$ cat src/rtl/add64_seq.sv
`default_nettype none
// +----------------------------------------------------------------------------+
// | Module      : add64_seq                                                    |
// | Description : 64-bit add sequencer. Drives an external 32-bit clocked      |
// |               adder twice per operation (low words, then high words with   |
// |               the low carry) and recombines the halves into a 64-bit sum.  |
// | Revision    : 1.0 - initial release                                        |
// +----------------------------------------------------------------------------+
module add64_seq #(
    parameter int ADD_LAT = 1
) (
    input  logic        clk,
    input  logic        rst_n,
    input  logic        in_valid,
    output logic        in_ready,
    input  logic [63:0] a,
    input  logic [63:0] b,
    input  logic        cin,
    output logic [31:0] add_in1,
    output logic [31:0] add_in2,
    output logic        add_cin,
    input  logic [31:0] add_sum,
    input  logic        add_cout,
    output logic        out_valid,
    input  logic        out_ready,
    output logic [63:0] sum,
    output logic        cout
);

    localparam logic [1:0] c_IDLE = 2'd0;
    localparam logic [1:0] c_LO   = 2'd1;
    localparam logic [1:0] c_HI   = 2'd2;
    localparam logic [1:0] c_DONE = 2'd3;

    // The wait counter is cleared on entry to LO/HI and bumped every cycle, so
    // the capture edge is the one where it would step from ADD_LAT-1 to ADD_LAT.
    localparam logic [3:0] c_CNT_LAST = 4'(ADD_LAT - 1);

    logic [1:0]  r_state;
    logic [1:0]  w_next_state;
    logic [3:0]  r_cnt;
    logic [63:0] r_a;
    logic [63:0] r_b;
    logic        r_cin;
    logic        r_carry_lo;
    logic [63:0] r_sum;
    logic        r_cout;
    logic        w_cnt_hit;

    assign w_cnt_hit = (r_cnt == c_CNT_LAST);

    // State register.
    always_ff @(posedge clk) begin
        if (!rst_n) begin
            r_state <= c_IDLE;
        end else begin
            r_state <= w_next_state;
        end
    end

    // Next-state decode; DONE waits for the consumer before returning to IDLE.
    always_comb begin
        w_next_state = r_state;
        case (r_state)
            c_IDLE:  if (in_valid)  w_next_state = c_LO;
            c_LO:    if (w_cnt_hit) w_next_state = c_HI;
            c_HI:    if (w_cnt_hit) w_next_state = c_DONE;
            c_DONE:  if (out_ready) w_next_state = c_IDLE;
            default: w_next_state = c_IDLE;
        endcase
    end

    // Operand latch, wait counter and half-result capture.
    always_ff @(posedge clk) begin
        if (!rst_n) begin
            r_cnt      <= 4'd0;
            r_a        <= 64'd0;
            r_b        <= 64'd0;
            r_cin      <= 1'b0;
            r_carry_lo <= 1'b0;
            r_sum      <= 64'd0;
            r_cout     <= 1'b0;
        end else begin
            case (r_state)
                c_IDLE: begin
                    // Operands are taken only on the accepting edge.
                    if (in_valid) begin
                        r_a   <= a;
                        r_b   <= b;
                        r_cin <= cin;
                        r_cnt <= 4'd0;
                    end
                end
                c_LO: begin
                    if (w_cnt_hit) begin
                        r_sum[31:0] <= add_sum;
                        r_carry_lo  <= add_cout;
                        r_cnt       <= 4'd0;
                    end else begin
                        r_cnt <= r_cnt + 4'd1;
                    end
                end
                c_HI: begin
                    if (w_cnt_hit) begin
                        r_sum[63:32] <= add_sum;
                        r_cout       <= add_cout;
                        r_cnt        <= 4'd0;
                    end else begin
                        r_cnt <= r_cnt + 4'd1;
                    end
                end
                default: begin
                    // DONE: result held until the consumer takes it.
                end
            endcase
        end
    end

    // Adder operand mux: held for the whole of LO/HI, zero otherwise.
    always_comb begin
        add_in1 = 32'd0;
        add_in2 = 32'd0;
        add_cin = 1'b0;
        case (r_state)
            c_LO: begin
                add_in1 = r_a[31:0];
                add_in2 = r_b[31:0];
                add_cin = r_cin;
            end
            c_HI: begin
                add_in1 = r_a[63:32];
                add_in2 = r_b[63:32];
                add_cin = r_carry_lo;
            end
            default: begin
                add_in1 = 32'd0;
                add_in2 = 32'd0;
                add_cin = 1'b0;
            end
        endcase
    end

    assign in_ready  = (r_state == c_IDLE);
    assign out_valid = (r_state == c_DONE);
    assign sum       = r_sum;
    assign cout      = r_cout;

endmodule
`default_nettype wire

$ cat config.mk
export PLATFORM = asap7
export DESIGN_NAME = add64_seq
export DESIGN_NICKNAME = d
export VERILOG_FILES = /design/src/rtl/add64_seq.sv
export SDC_FILE = /design/constraint.sdc
export NUM_CORES = 1
export LEC_CHECK = 0
export ABC_AREA = 0
export BUFFER_PORTS_ARGS = -buffer_cell BUFx2_ASAP7_75t_R
export CAP_MARGIN = 40
export CORE_AREA = 1 1 23.1 23.3
export CORNER = WC
export CTS_CLUSTER_SIZE = 14
export DETAILED_ROUTE_END_ITERATION = 10
export DIE_AREA = 0 0 24.1 24.3
export GPL_TIMING_DRIVEN = 0
export PLACE_DENSITY = 0.56
export SYNTH_ARGS = -nofsm -noshare
export SYNTH_HDL_FRONTEND = slang
export SYNTH_SLANG_ARGS = --single-unit
$ cat constraint.sdc
# times in ps, capacitances in fF
create_clock -name clk -period 940 [get_ports clk]
set_input_delay 235 -clock clk [delete_from_list [all_inputs] [get_ports clk]]
set_output_delay 235 -clock clk [all_outputs]
set_load 0.5 [all_outputs]
### Word level (Yosys, flattened, before mapping)

Cells that the tools add are included.

* add/subtract/negate cells: 1
* equality and inequality tests: 7
* muxes and demuxes: 11
* reductions and logical operators: 9

Operator list (count)
* one-hot mux 32 bit (2 select lines): 2
* 2-to-1 mux 2 bit: 4
* 2-to-1 mux 4 bit: 2
* one-hot mux 2 bit (4 select lines): 1
* one-hot mux 4 bit (2 select lines): 1
* AND reduction 2 bit: 4
* inequality test 2 bit (second input constant): 3
* adder 4 x 1 -> 4 bit (second input constant): 1
* equality test 2 bit (second input constant): 2
* logical NOT 4 bit: 1
* AND reduction 4 bit: 1
* equality test 2 x 1 -> 1 bit (second input constant): 1
* logical NOT 2 bit: 1
* inequality test 2 x 1 -> 1 bit (second input constant): 1
* one-hot mux 1 bit (2 select lines): 1
* nonzero test 2 bit: 1
* OR reduction 2 bit: 1

* flip-flop bits (word level): 201
* input bits: 166
* output and inout bits: 132
* logic and storage cells: 37

### Depth between registers and ports, before layout

Gate-level depths: netlist of the first run.

* word-level depth: 4
* gate-level depth with buffers: 7
* gate-level depth less buffers: 3

### Worst setup path before layout of the first run

OpenSTA, ideal clock, no wires.

* path type: register to output
* start: reg r_state[0]
* end: out add_in1[10]
* arrival: 350.9 ps
* required time: 705.0 ps
* slack: 354.1 ps
* cell stages (with the launch flop): 7
* path buffers: 3
* cell sequence: DFFHQNx1 -> INVx2 -> BUFx3 -> NAND2x1 -> BUFx3 -> BUFx2 -> OAI22x1

* cells in the longest elaborated chain, start to end: 2
* elaborated cells on any way between the ends: 3
* classes of those cells: eq/ne: 2; mux: 1

Ends and longest elaborated chain
* start: declaration: RTL line 39 `logic [1:0] r_state;`
* start signal: assignment: RTL line 55 `r_state <= c_IDLE;`
* start signal: assignment: RTL line 57 `r_state <= w_next_state;`
* equality test 2 bit / equality test 2 x 1 -> 1 bit (equally long branches): RTL line 124 `case (r_state)`
* one-hot mux 32 bit (2 select lines) (*): RTL line 124
* end: declaration: RTL line 19 `output logic [31:0] add_in1,`

Every way passes the cells marked *; elsewhere a longest branch is shown, timed or not.

### Worst setup path after layout of the first run

* start: reg r_state[0]
* end: out add_in1[17]

Same word-level chain as after synthesis.

==> impl_metrics.toml, run 1 <==
[run_status]
status = "completed"

[timing]
worst_pin_slew_ps = 108
skew_ps = 11.3
slew-limit-headroom = 0.663
max_freq_mhz = 1220
setup_viol = 0
hold_viol = 0
rsz0062_at_grt = "no"
period_minus_slack_ps = 822
tns_ps = 0
min_period_over_period = 0.874
slew_violations = 0

[routing]
dr_wl_m3_mm = 1.79
drcViolationCount = 0
vias_per_cell = 7.10
drt_iter0_drc = 214
wl_m2_mm = 1.60
wl_m4_um = 344
wl_per_cell_um = 2.55
first_pass_iters = 4
vias = 10965
ant_nets = 0
wl_mm = 3.94

[place]
gp_congestion = 0.549
io_buffers = 296
place_inst = 1524
dpl.hpwl_mm = 3.00

[worst_setup_path]
r2r_cells = 5
startpoint = "r_state[0]"
reg2reg_to = "r_b[53]"
critPathLaunchType = "flip-flop"
cp_data_required_time_ps = 705
r2r_setup_slack_ps = 499
reg2reg_from = "r_state[0]"
cp-end-kind = "output port"
path_max_fanout = 10
critPathKind = "flip-flop to output port"
worstPathArrival_ps = 587

[min_path]
whs_endpoint = "r_cnt[1]"
min_path_cells = 3
min_from = "r_cnt[1]"
min_path_type = "flip-flop to flip-flop"

[yosys]
synthesis.nets = 1230
netlist_area_um2 = 144
yosysTopAreaCell = "DFFHQNx1"
yosysTopAreaCellShare = 0.407
synth_ff_type = "DFFHQNx1"
async_flop_share = 0
synth_seq_area_share = 0.407
avgSynthCellArea_um2 = 0.135
yosys_warnings = 1
synth_cells = 1064
ys_ff_latch = 201
yosys-top-cells-area = "DFFHQNx1 41%, OA211x2 16%, BUFx2 10%"
netlist-cell-type-count = 31

[grt]
grt_pass1_vias = 10259
grt_pass1_wl_mm = 5.77
grt_max_degree = 15
grt_usage = 0.0792
grt-ovfl-total = 0

[floorplanning]
rows = 82
core_region_area_um2 = 488
die_y_um = 24.3
io_pins = 298
initial_core_util = 0.295
fp.dieW_um = 24.1
dieArea_um2 = 586

[clocking]
clock_sinks = 201
cts_setup_buffers = 0
path_clk_slew_ps = 19
clock_latency_ps = 123
ctsLongestPathBuffers = 3
post_cts_resized = 0
root_buffer = "BUFx8"
cts_tree = "built"
htree_levels = 1
cts_hold_buf = 0
numCtsBuffers = 18

[finish]
n_fill_cell = 2376
multi_input_area_um2 = 55.9
final_layout_size_suffix_gt1_frac = 0.602
nets = 1546
n_antenna_cell = 0
fin_cells = 1544
area_growth_pct = 22.5
post-route-util = 0.361
seq_area_um2 = 58.6

[power]
vdd_drop_max_mv = 2.23
p_per_area_nw_per_um2 = 3480
power.leakage_nw = 2480

[run]
max_cap_viol_count = 0
==> cells by family (layout without fill, tap and decap cells) <==
logic type             count (synthesis)  after routing  share of synthesized area
XOR/XNOR                               1              1                    0.00111
flip-flops                           201            201                      0.407
AND/OR/NAND/NOR                      219            219                      0.152
AO/OA/AOI/OAI                        273            273                      0.235
buffers and inverters                370            686                      0.205
==> power breakdown <==
| group | total (mW) | leakage (nW) | switching (mW) | internal (mW) |
|---|---|---|---|---|
| clock network | 0.175 | 125 | 0.0744 | 0.100 |
| logic | 0.179 | 1800 | 0.0778 | 0.0998 |
| registers | 0.259 | 554 | 0.0168 | 0.242 |
| total | 0.613 | 2480 | 0.169 | 0.442 |
==> per-stage QoR <==
stage | setup WS (ps) | hold slack (ps) | total power [mW] | cell area, µm²
after floorplan | 354 | 121 | 0.399 | 144
final | 118 | 125 | 0.613 | 176
after global placement | 244 | 124 | 0.445 | 170
after global routing | 90.7 | 131 | 0.635 | 176
after detailed placement | 245 | 125 | 0.445 | 170
after CTS | 111 | 126 | 0.620 | 176
==> metal layers <==
layer / vias up / track usage / share of wire
M5: 4 / 0.0214 / 0.050
M2: 5959 / 0.182 / 0.41
M7: - / 0 / 0
M4: 185 / 0.0299 / 0.087
M3: 611 / 0.154 / 0.46
M1: 4206 / - / -
M6: 0 / 0 / 0
==> cells in the mapped netlist, types with 3 or more instances <==
cell	number
INVx1	70
AOI21x1	3
BUFx2	198
OA211x2	197
BUFx3	43
NAND2x1	133
OR5x1	60
BUFx6f	49
AO21x1	3
BUFx4f	8
OAI22x1	65
NOR2x1	4
OR5x2	6
DFFHQNx1	201
==> area by class of cell <==
cell class,instances,share of cell area
buffer,298,0.149
clock inverter,1,0.00198
timing repair buffer,296,0.122
sequential,201,0.332
multi-input combinational,493,0.317
tap,164,0.0271
clock buffer,19,0.0321
inverter,72,0.0180
==> critical path: stages, from the launching register on <==
cell	delay (ps)
DFFHQNx1	118
INVx2	54
BUFx3	56
NAND2x1	27
BUFx3	56
BUFx2	77
OAI22x1	32
BUFx2	35
==> sequential cells by signal, summed over array words and instances, names as in the netlist <==
signal / cells
cout: 1
r_a: 64
r_b: 64
r_carry_lo: 1
r_cin: 1
r_cnt: 4
r_state: 2
sum: 64
==> worst max path at each step <==
stage / to / slack (ps) / depth (start not counted)
CTS: add_in1[14] / 111 / 7
global route: add_in2[18] / 91 / 7
finish: add_in1[17] / 118 / 7
detailed placement: add_in1[14] / 245 / 7
floorplan: add_in1[10] / 354 / 6
global placement: add_in2[18] / 244 / 7
==> placed cells by master, fill, tap and decap left out, types with 8 or more instances in the layout <==
| cell type | synthesis | final |
|---|---|---|
| DFFHQNx1 | 201 | 201 |
| BUFx4f | 8 | 8 |
| NAND2x1 | 133 | 133 |
| OA211x2 | 197 | 197 |
| INVx1 | 70 | 70 |
| BUFx6f | 49 | 49 |
| OR5x1 | 60 | 60 |
| BUFx16f | 0 | 16 |
| BUFx3 | 43 | 43 |
| BUFx2 | 198 | 494 |
| OAI22x1 | 65 | 65 |
Power figures use the tool's default switching activity.
==> run 2, diff against run 1 <==
Settings changed: CELL_PAD_IN_SITES_DETAIL_PLACEMENT set to 1, CELL_PAD_IN_SITES_GLOBAL_PLACEMENT set to 2, PLACE_DENSITY 0.56 to 0.77.
==> run 2 against run 1 <==
Compared with the run above:
- utilization did not move
- clock-buffer cell count did not move
- critical path depth did not move
- register-to-register slack improved by 9.5 ps
- critical path type unchanged
- critical endpoint is now add_in2[16]
- largest cell class unchanged
==> impl_metrics.toml, run 2 (synthesis gave the netlist of run 1 again) <==
[clocking]
numCtsBuffers = 18
post_cts_resized = 0
cts_setup_buffers = 0
cts_hold_buf = 0
cts_tree = "built"
clock_latency_ps = 124
ctsLongestPathBuffers = 3
htree_levels = 1
path_clk_slew_ps = 20
root_buffer = "BUFx8"
clock_sinks = 201

[worst_setup_path]
cp_cell_sequence = "INVx2, BUFx3, NAND2x1, BUFx3, BUFx2, OAI22x1, BUFx2"
r2r_setup_slack_ps = 508
path_max_fanout = 10
worstPathArrival_ps = 576
critPathMaxStageDelay_ps = 117
cp-end-kind = "output port"
critPathKind = "flip-flop to output port"
critPathLaunchType = "flip-flop"
cp_data_required_time_ps = 705
crit_family = "buffers and inverters"
cp_slowest_cell = "DFFHQNx1"
crit_buf_inv = 5

[grt]
grt_pass1_vias = 10591
grt_pass1_wl_mm = 5.97
grt_max_degree = 15
grt_usage = 0.0812
grt-ovfl-total = 0

[finish]
stdcell_area_um2 = 176
n_fill_cell = 2841
n_antenna_cell = 0
final_cell_mix = "494 x BUFx2, 201 x DFFHQNx1, 197 x OA211x2"
area_growth_pct = 22.5
final_layout_size_suffix_gt1_frac = 0.602
nets = 1546
final_common_cell = "BUFx2"

[power]
seqPwrFrac = 0.423
p_int_uw = 442
power.leakage_nw = 2480
vdd_drop_max_mv = 1.94
p_per_area_nw_per_um2 = 3480
swShare = 0.276
combPwrFrac = 0.292
p_clk_frac = 0.285
p_sw_uw = 170

[place]
io_buffers = 296
dpl.hpwl_mm = 3.09
gp_congestion = 0.544
place_area_um2 = 170

[timing]
slew-limit-headroom = 0.665
hold_viol = 0
setup_viol = 0
rsz0062_at_grt = "no"
whs_ps = 126
slew_violations = 0
period_minus_slack_ps = 811
min_period_over_period = 0.863
tns_ps = 0
worst_pin_slew_ps = 107
skew_ps = 12.9
max_freq_mhz = 1230

[floorplanning]
die_y_um = 24.3
core_region_area_um2 = 488
initial_core_util = 0.295
fp.dieW_um = 24.1
dieArea_um2 = 586
io_pins = 298
rows = 82

[min_path]
min_path_type = "flip-flop to flip-flop"

[routing]
wl_per_cell_um = 2.61
first_pass_iters = 4
drcViolationCount = 0
vias = 10728
drt_iter0_drc = 166
wl_mm = 4.03
ant_nets = 0
vias_per_cell = 6.95

[run]
max_cap_viol_count = 0

[run_status]
status = "completed"
## run 2: metrics by stage
stage	setup WS, ps	instances	power [mW]	util
final	129	1544	0.614	0.361
after global routing	87.7	1544	0.636	0.361
after CTS	111	1544	0.621	0.361
after detailed placement	249	1524	0.446	0.349
after global placement	247	1524	0.445	0.349
after floorplan	354	1064	0.399	-
## run 2: layout make-up
class                           count  area [µm²]  share of cell area
Clock buffer                       19        5.66              0.0321
Sequential cell                   201        58.6               0.332
Buffer                            298        26.3               0.149
Tap cell                          164        4.78              0.0271
Multi-Input combinational cell    493        55.9               0.317
Timing Repair Buffer              296        21.6               0.122
Inverter                           72        3.18              0.0180
Clock inverter                      1       0.350             0.00198
## run 2: path summary, 6_finish.rpt
kind	startpoint	to	cells past startpoint
hold reg to reg	r_cnt[1]	r_cnt[1]	3
hold / removal	r_cnt[1]	r_cnt[1]	3
setup / recovery	r_state[0]	add_in2[16]	7
setup reg to reg	r_state[0]	r_a[6]	5
## run 2: per-layer routing
metal	wire length [µm]	track usage	vias to the layer above
M2	1640	0.182	5796
M6	0	0	0
M7	0	0	-
M5	177	0.0218	0
M3	1840	0.159	548
M4	376	0.0332	178
M1	-	-	4206
## run 2: worst reg2reg max path: stages (launching register included)
cell      delay [ps]
DFFHQNx1         116
NAND3x2           70
BUFx2             77
BUFx2             67
OA211x2           48
BUFx2             26
## run 2: power groups by stage
stage	sequential, mW	clock, mW	combinational [mW]
6_report	0.259	0.175	0.179
4_1_cts	0.260	0.180	0.182
3_5_place_dp	0.265	0	0.181
3_3_place_gp	0.265	0	0.180
2_1_floorplan	0.263	0	0.136
5_1_grt	0.261	0.186	0.190
==> run 3, diff against run 2 <==
==> constraint.sdc (replaced) <==
# times in ps, capacitances in fF
create_clock -name clk -period 940 [get_ports clk]
set_input_delay 47 -clock clk [delete_from_list [all_inputs] [get_ports clk]]
set_output_delay 47 -clock clk [all_outputs]
set_load 0.5 [all_outputs]
==> run 3 against run 2 <==
Compared with the run above:
- cell count up 8.6%
- via count up 5.8%
- largest cell class unchanged
- non-clock buffer count up 133
- fmax up 30%
- routed wire length up 3.0%
- sequential power about the same
- critical path depth unchanged
- clock skew down 0.15 ps
- global-route usage up 0.27 points
- die area unchanged
- utilization up 2.0 points
- setup slack better by 190 ps
==> impl_metrics.toml, run 3 (synthesis gave the netlist of run 1 again) <==
[timing]
rsz0062_at_grt = "no"
worst_pin_slew_ps = 108
min_period_over_period = 0.665
tns_ps = 0
period_minus_slack_ps = 625
slew-limit-headroom = 0.663
setup_viol = 0
skew_ps = 12.8
max_freq_mhz = 1600
slew_violations = 0
hold_viol = 0

[routing]
vias_per_cell = 6.77
drt_iter0_drc = 157
wl_per_cell_um = 2.48
vias = 11346
wl_mm = 4.15
ant_nets = 0
drcViolationCount = 0
first_pass_iters = 4

[worst_setup_path]
reg2reg_to = "r_a[5]"
cp_slowest_cell = "DFFHQNx1"
critPathKind = "flip-flop to output port"
crit_family = "buffers and inverters"
worstPathArrival_ps = 578
reg2reg_from = "r_state[0]"
cp_cell_sequence = "INVx2, BUFx3, NAND2x1, BUFx3, BUFx2, OAI22x1, BUFx2"
critPathMaxStageDelay_ps = 117
r2r_setup_slack_ps = 507
crit_cells = 7
path_max_fanout = 10
r2r_cells = 5
endpoint = "add_in2[15]"
crit_buf_inv = 5
startpoint = "r_state[0]"
cp-end-kind = "output port"
critPathLaunchType = "flip-flop"
cp_data_required_time_ps = 893

[grt]
grt_pass1_vias = 11309
grt-ovfl-total = 0
grt_usage = 0.0838
grt_pass1_wl_mm = 6.21
grt_max_degree = 15

[clocking]
clock_sinks = 201
cts_hold_buf = 122
numCtsBuffers = 18
cts_tree = "built"
ctsLongestPathBuffers = 3
htree_levels = 1
post_cts_resized = 0
root_buffer = "BUFx8"
path_clk_slew_ps = 20
clock_latency_ps = 124
cts_setup_buffers = 0

[floorplanning]
rows = 82
initial_core_util = 0.295
fp.dieW_um = 24.1
die_y_um = 24.3
dieArea_um2 = 586
core_region_area_um2 = 488
io_pins = 298

[power]
power.leakage_nw = 2600
finalPower_uw = 623
p_per_area_nw_per_um2 = 3350
vdd_drop_max_mv = 1.95

[min_path]
min_from = "in_valid"
min_path_type = "input port to flip-flop"

[finish]
n_antenna_cell = 0
nets = 1679
final_cell_mix = "627 x BUFx2, 201 x DFFHQNx1, 197 x OA211x2"
final_common_cell = "BUFx2"
area_growth_pct = 29.2
final_layout_size_suffix_gt1_frac = 0.637

[place]
gp_congestion = 0.544
io_buffers = 296
dpl.hpwl_mm = 3.09

[run]
max_cap_viol_count = 0

[run_status]
status = "completed"
[run 3: cell types whose count changed in the layout (fill, tap and decap cells not counted), sizes merged]
cell	previous run	this run
BUF	613	746
[run 3: worst min path at each step]
stage / end / slack (ps) / cells after the start
3_3_place_gp: r_state[1] / 103 / 3
5_1_grt: r_cnt[0] / 20 / 4
3_5_place_dp: r_state[1] / 105 / 3
6_report: r_cnt[0] / 25 / 4
2_1_floorplan: r_state[0] / 74 / 3
4_1_cts: r_a[27] / 0.2 / 3
[run 3: final cells by class]
type,instances,area (µm²)
plain buffers,298,26.3
multi-input cells,493,55.9
clock inverters,1,0.350
repair buffers,429,31.3
clock buffers,19,5.66
fillers,2934,302
inverters,72,3.18
flip-flops and latches,201,58.6
well taps,164,4.78
[run 3: per-layer routing]
layer | wire length, µm | GRT usage | vias up | share of wire
M1 | - | - | 4472 | -
M2 | 1690 | 0.188 | 6115 | 0.41
M3 | 1920 | 0.168 | 580 | 0.46
M4 | 350 | 0.0285 | 179 | 0.084
M5 | 197 | 0.0238 | 0 | 0.047
M6 | 0 | 0 | 0 | 0
M7 | 0 | 0 | - | 0
[run 3: tightest hold or removal path, delay by kind of cell]
| family | cells | cell delay (ps) |
|---|---|---|
| buffers and inverters | 2 | 58 |
| AOI/OAI and AO/OA | 2 | 63 |
[run 3: through the flow]
stage / instances / util / setup WS [ps] / cell area, µm² / hold slack [ps]
global placement: 1524 / 0.349 / 435 / 170 / 103
CTS: 1666 / 0.380 / 299 / 185 / 0.213
finish: 1677 / 0.381 / 315 / 186 / 25.2
floorplan: 1064 / - / 542 / 144 / 74.4
detailed placement: 1524 / 0.349 / 437 / 170 / 105
global route: 1677 / 0.381 / 276 / 186 / 20.0
[run 3: power breakdown]
group,total [mW],leakage (nW),switching (mW),internal [mW]
combinational,0.187,1920,0.0801,0.105
sequential,0.259,554,0.0170,0.242
clock,0.176,125,0.0757,0.100
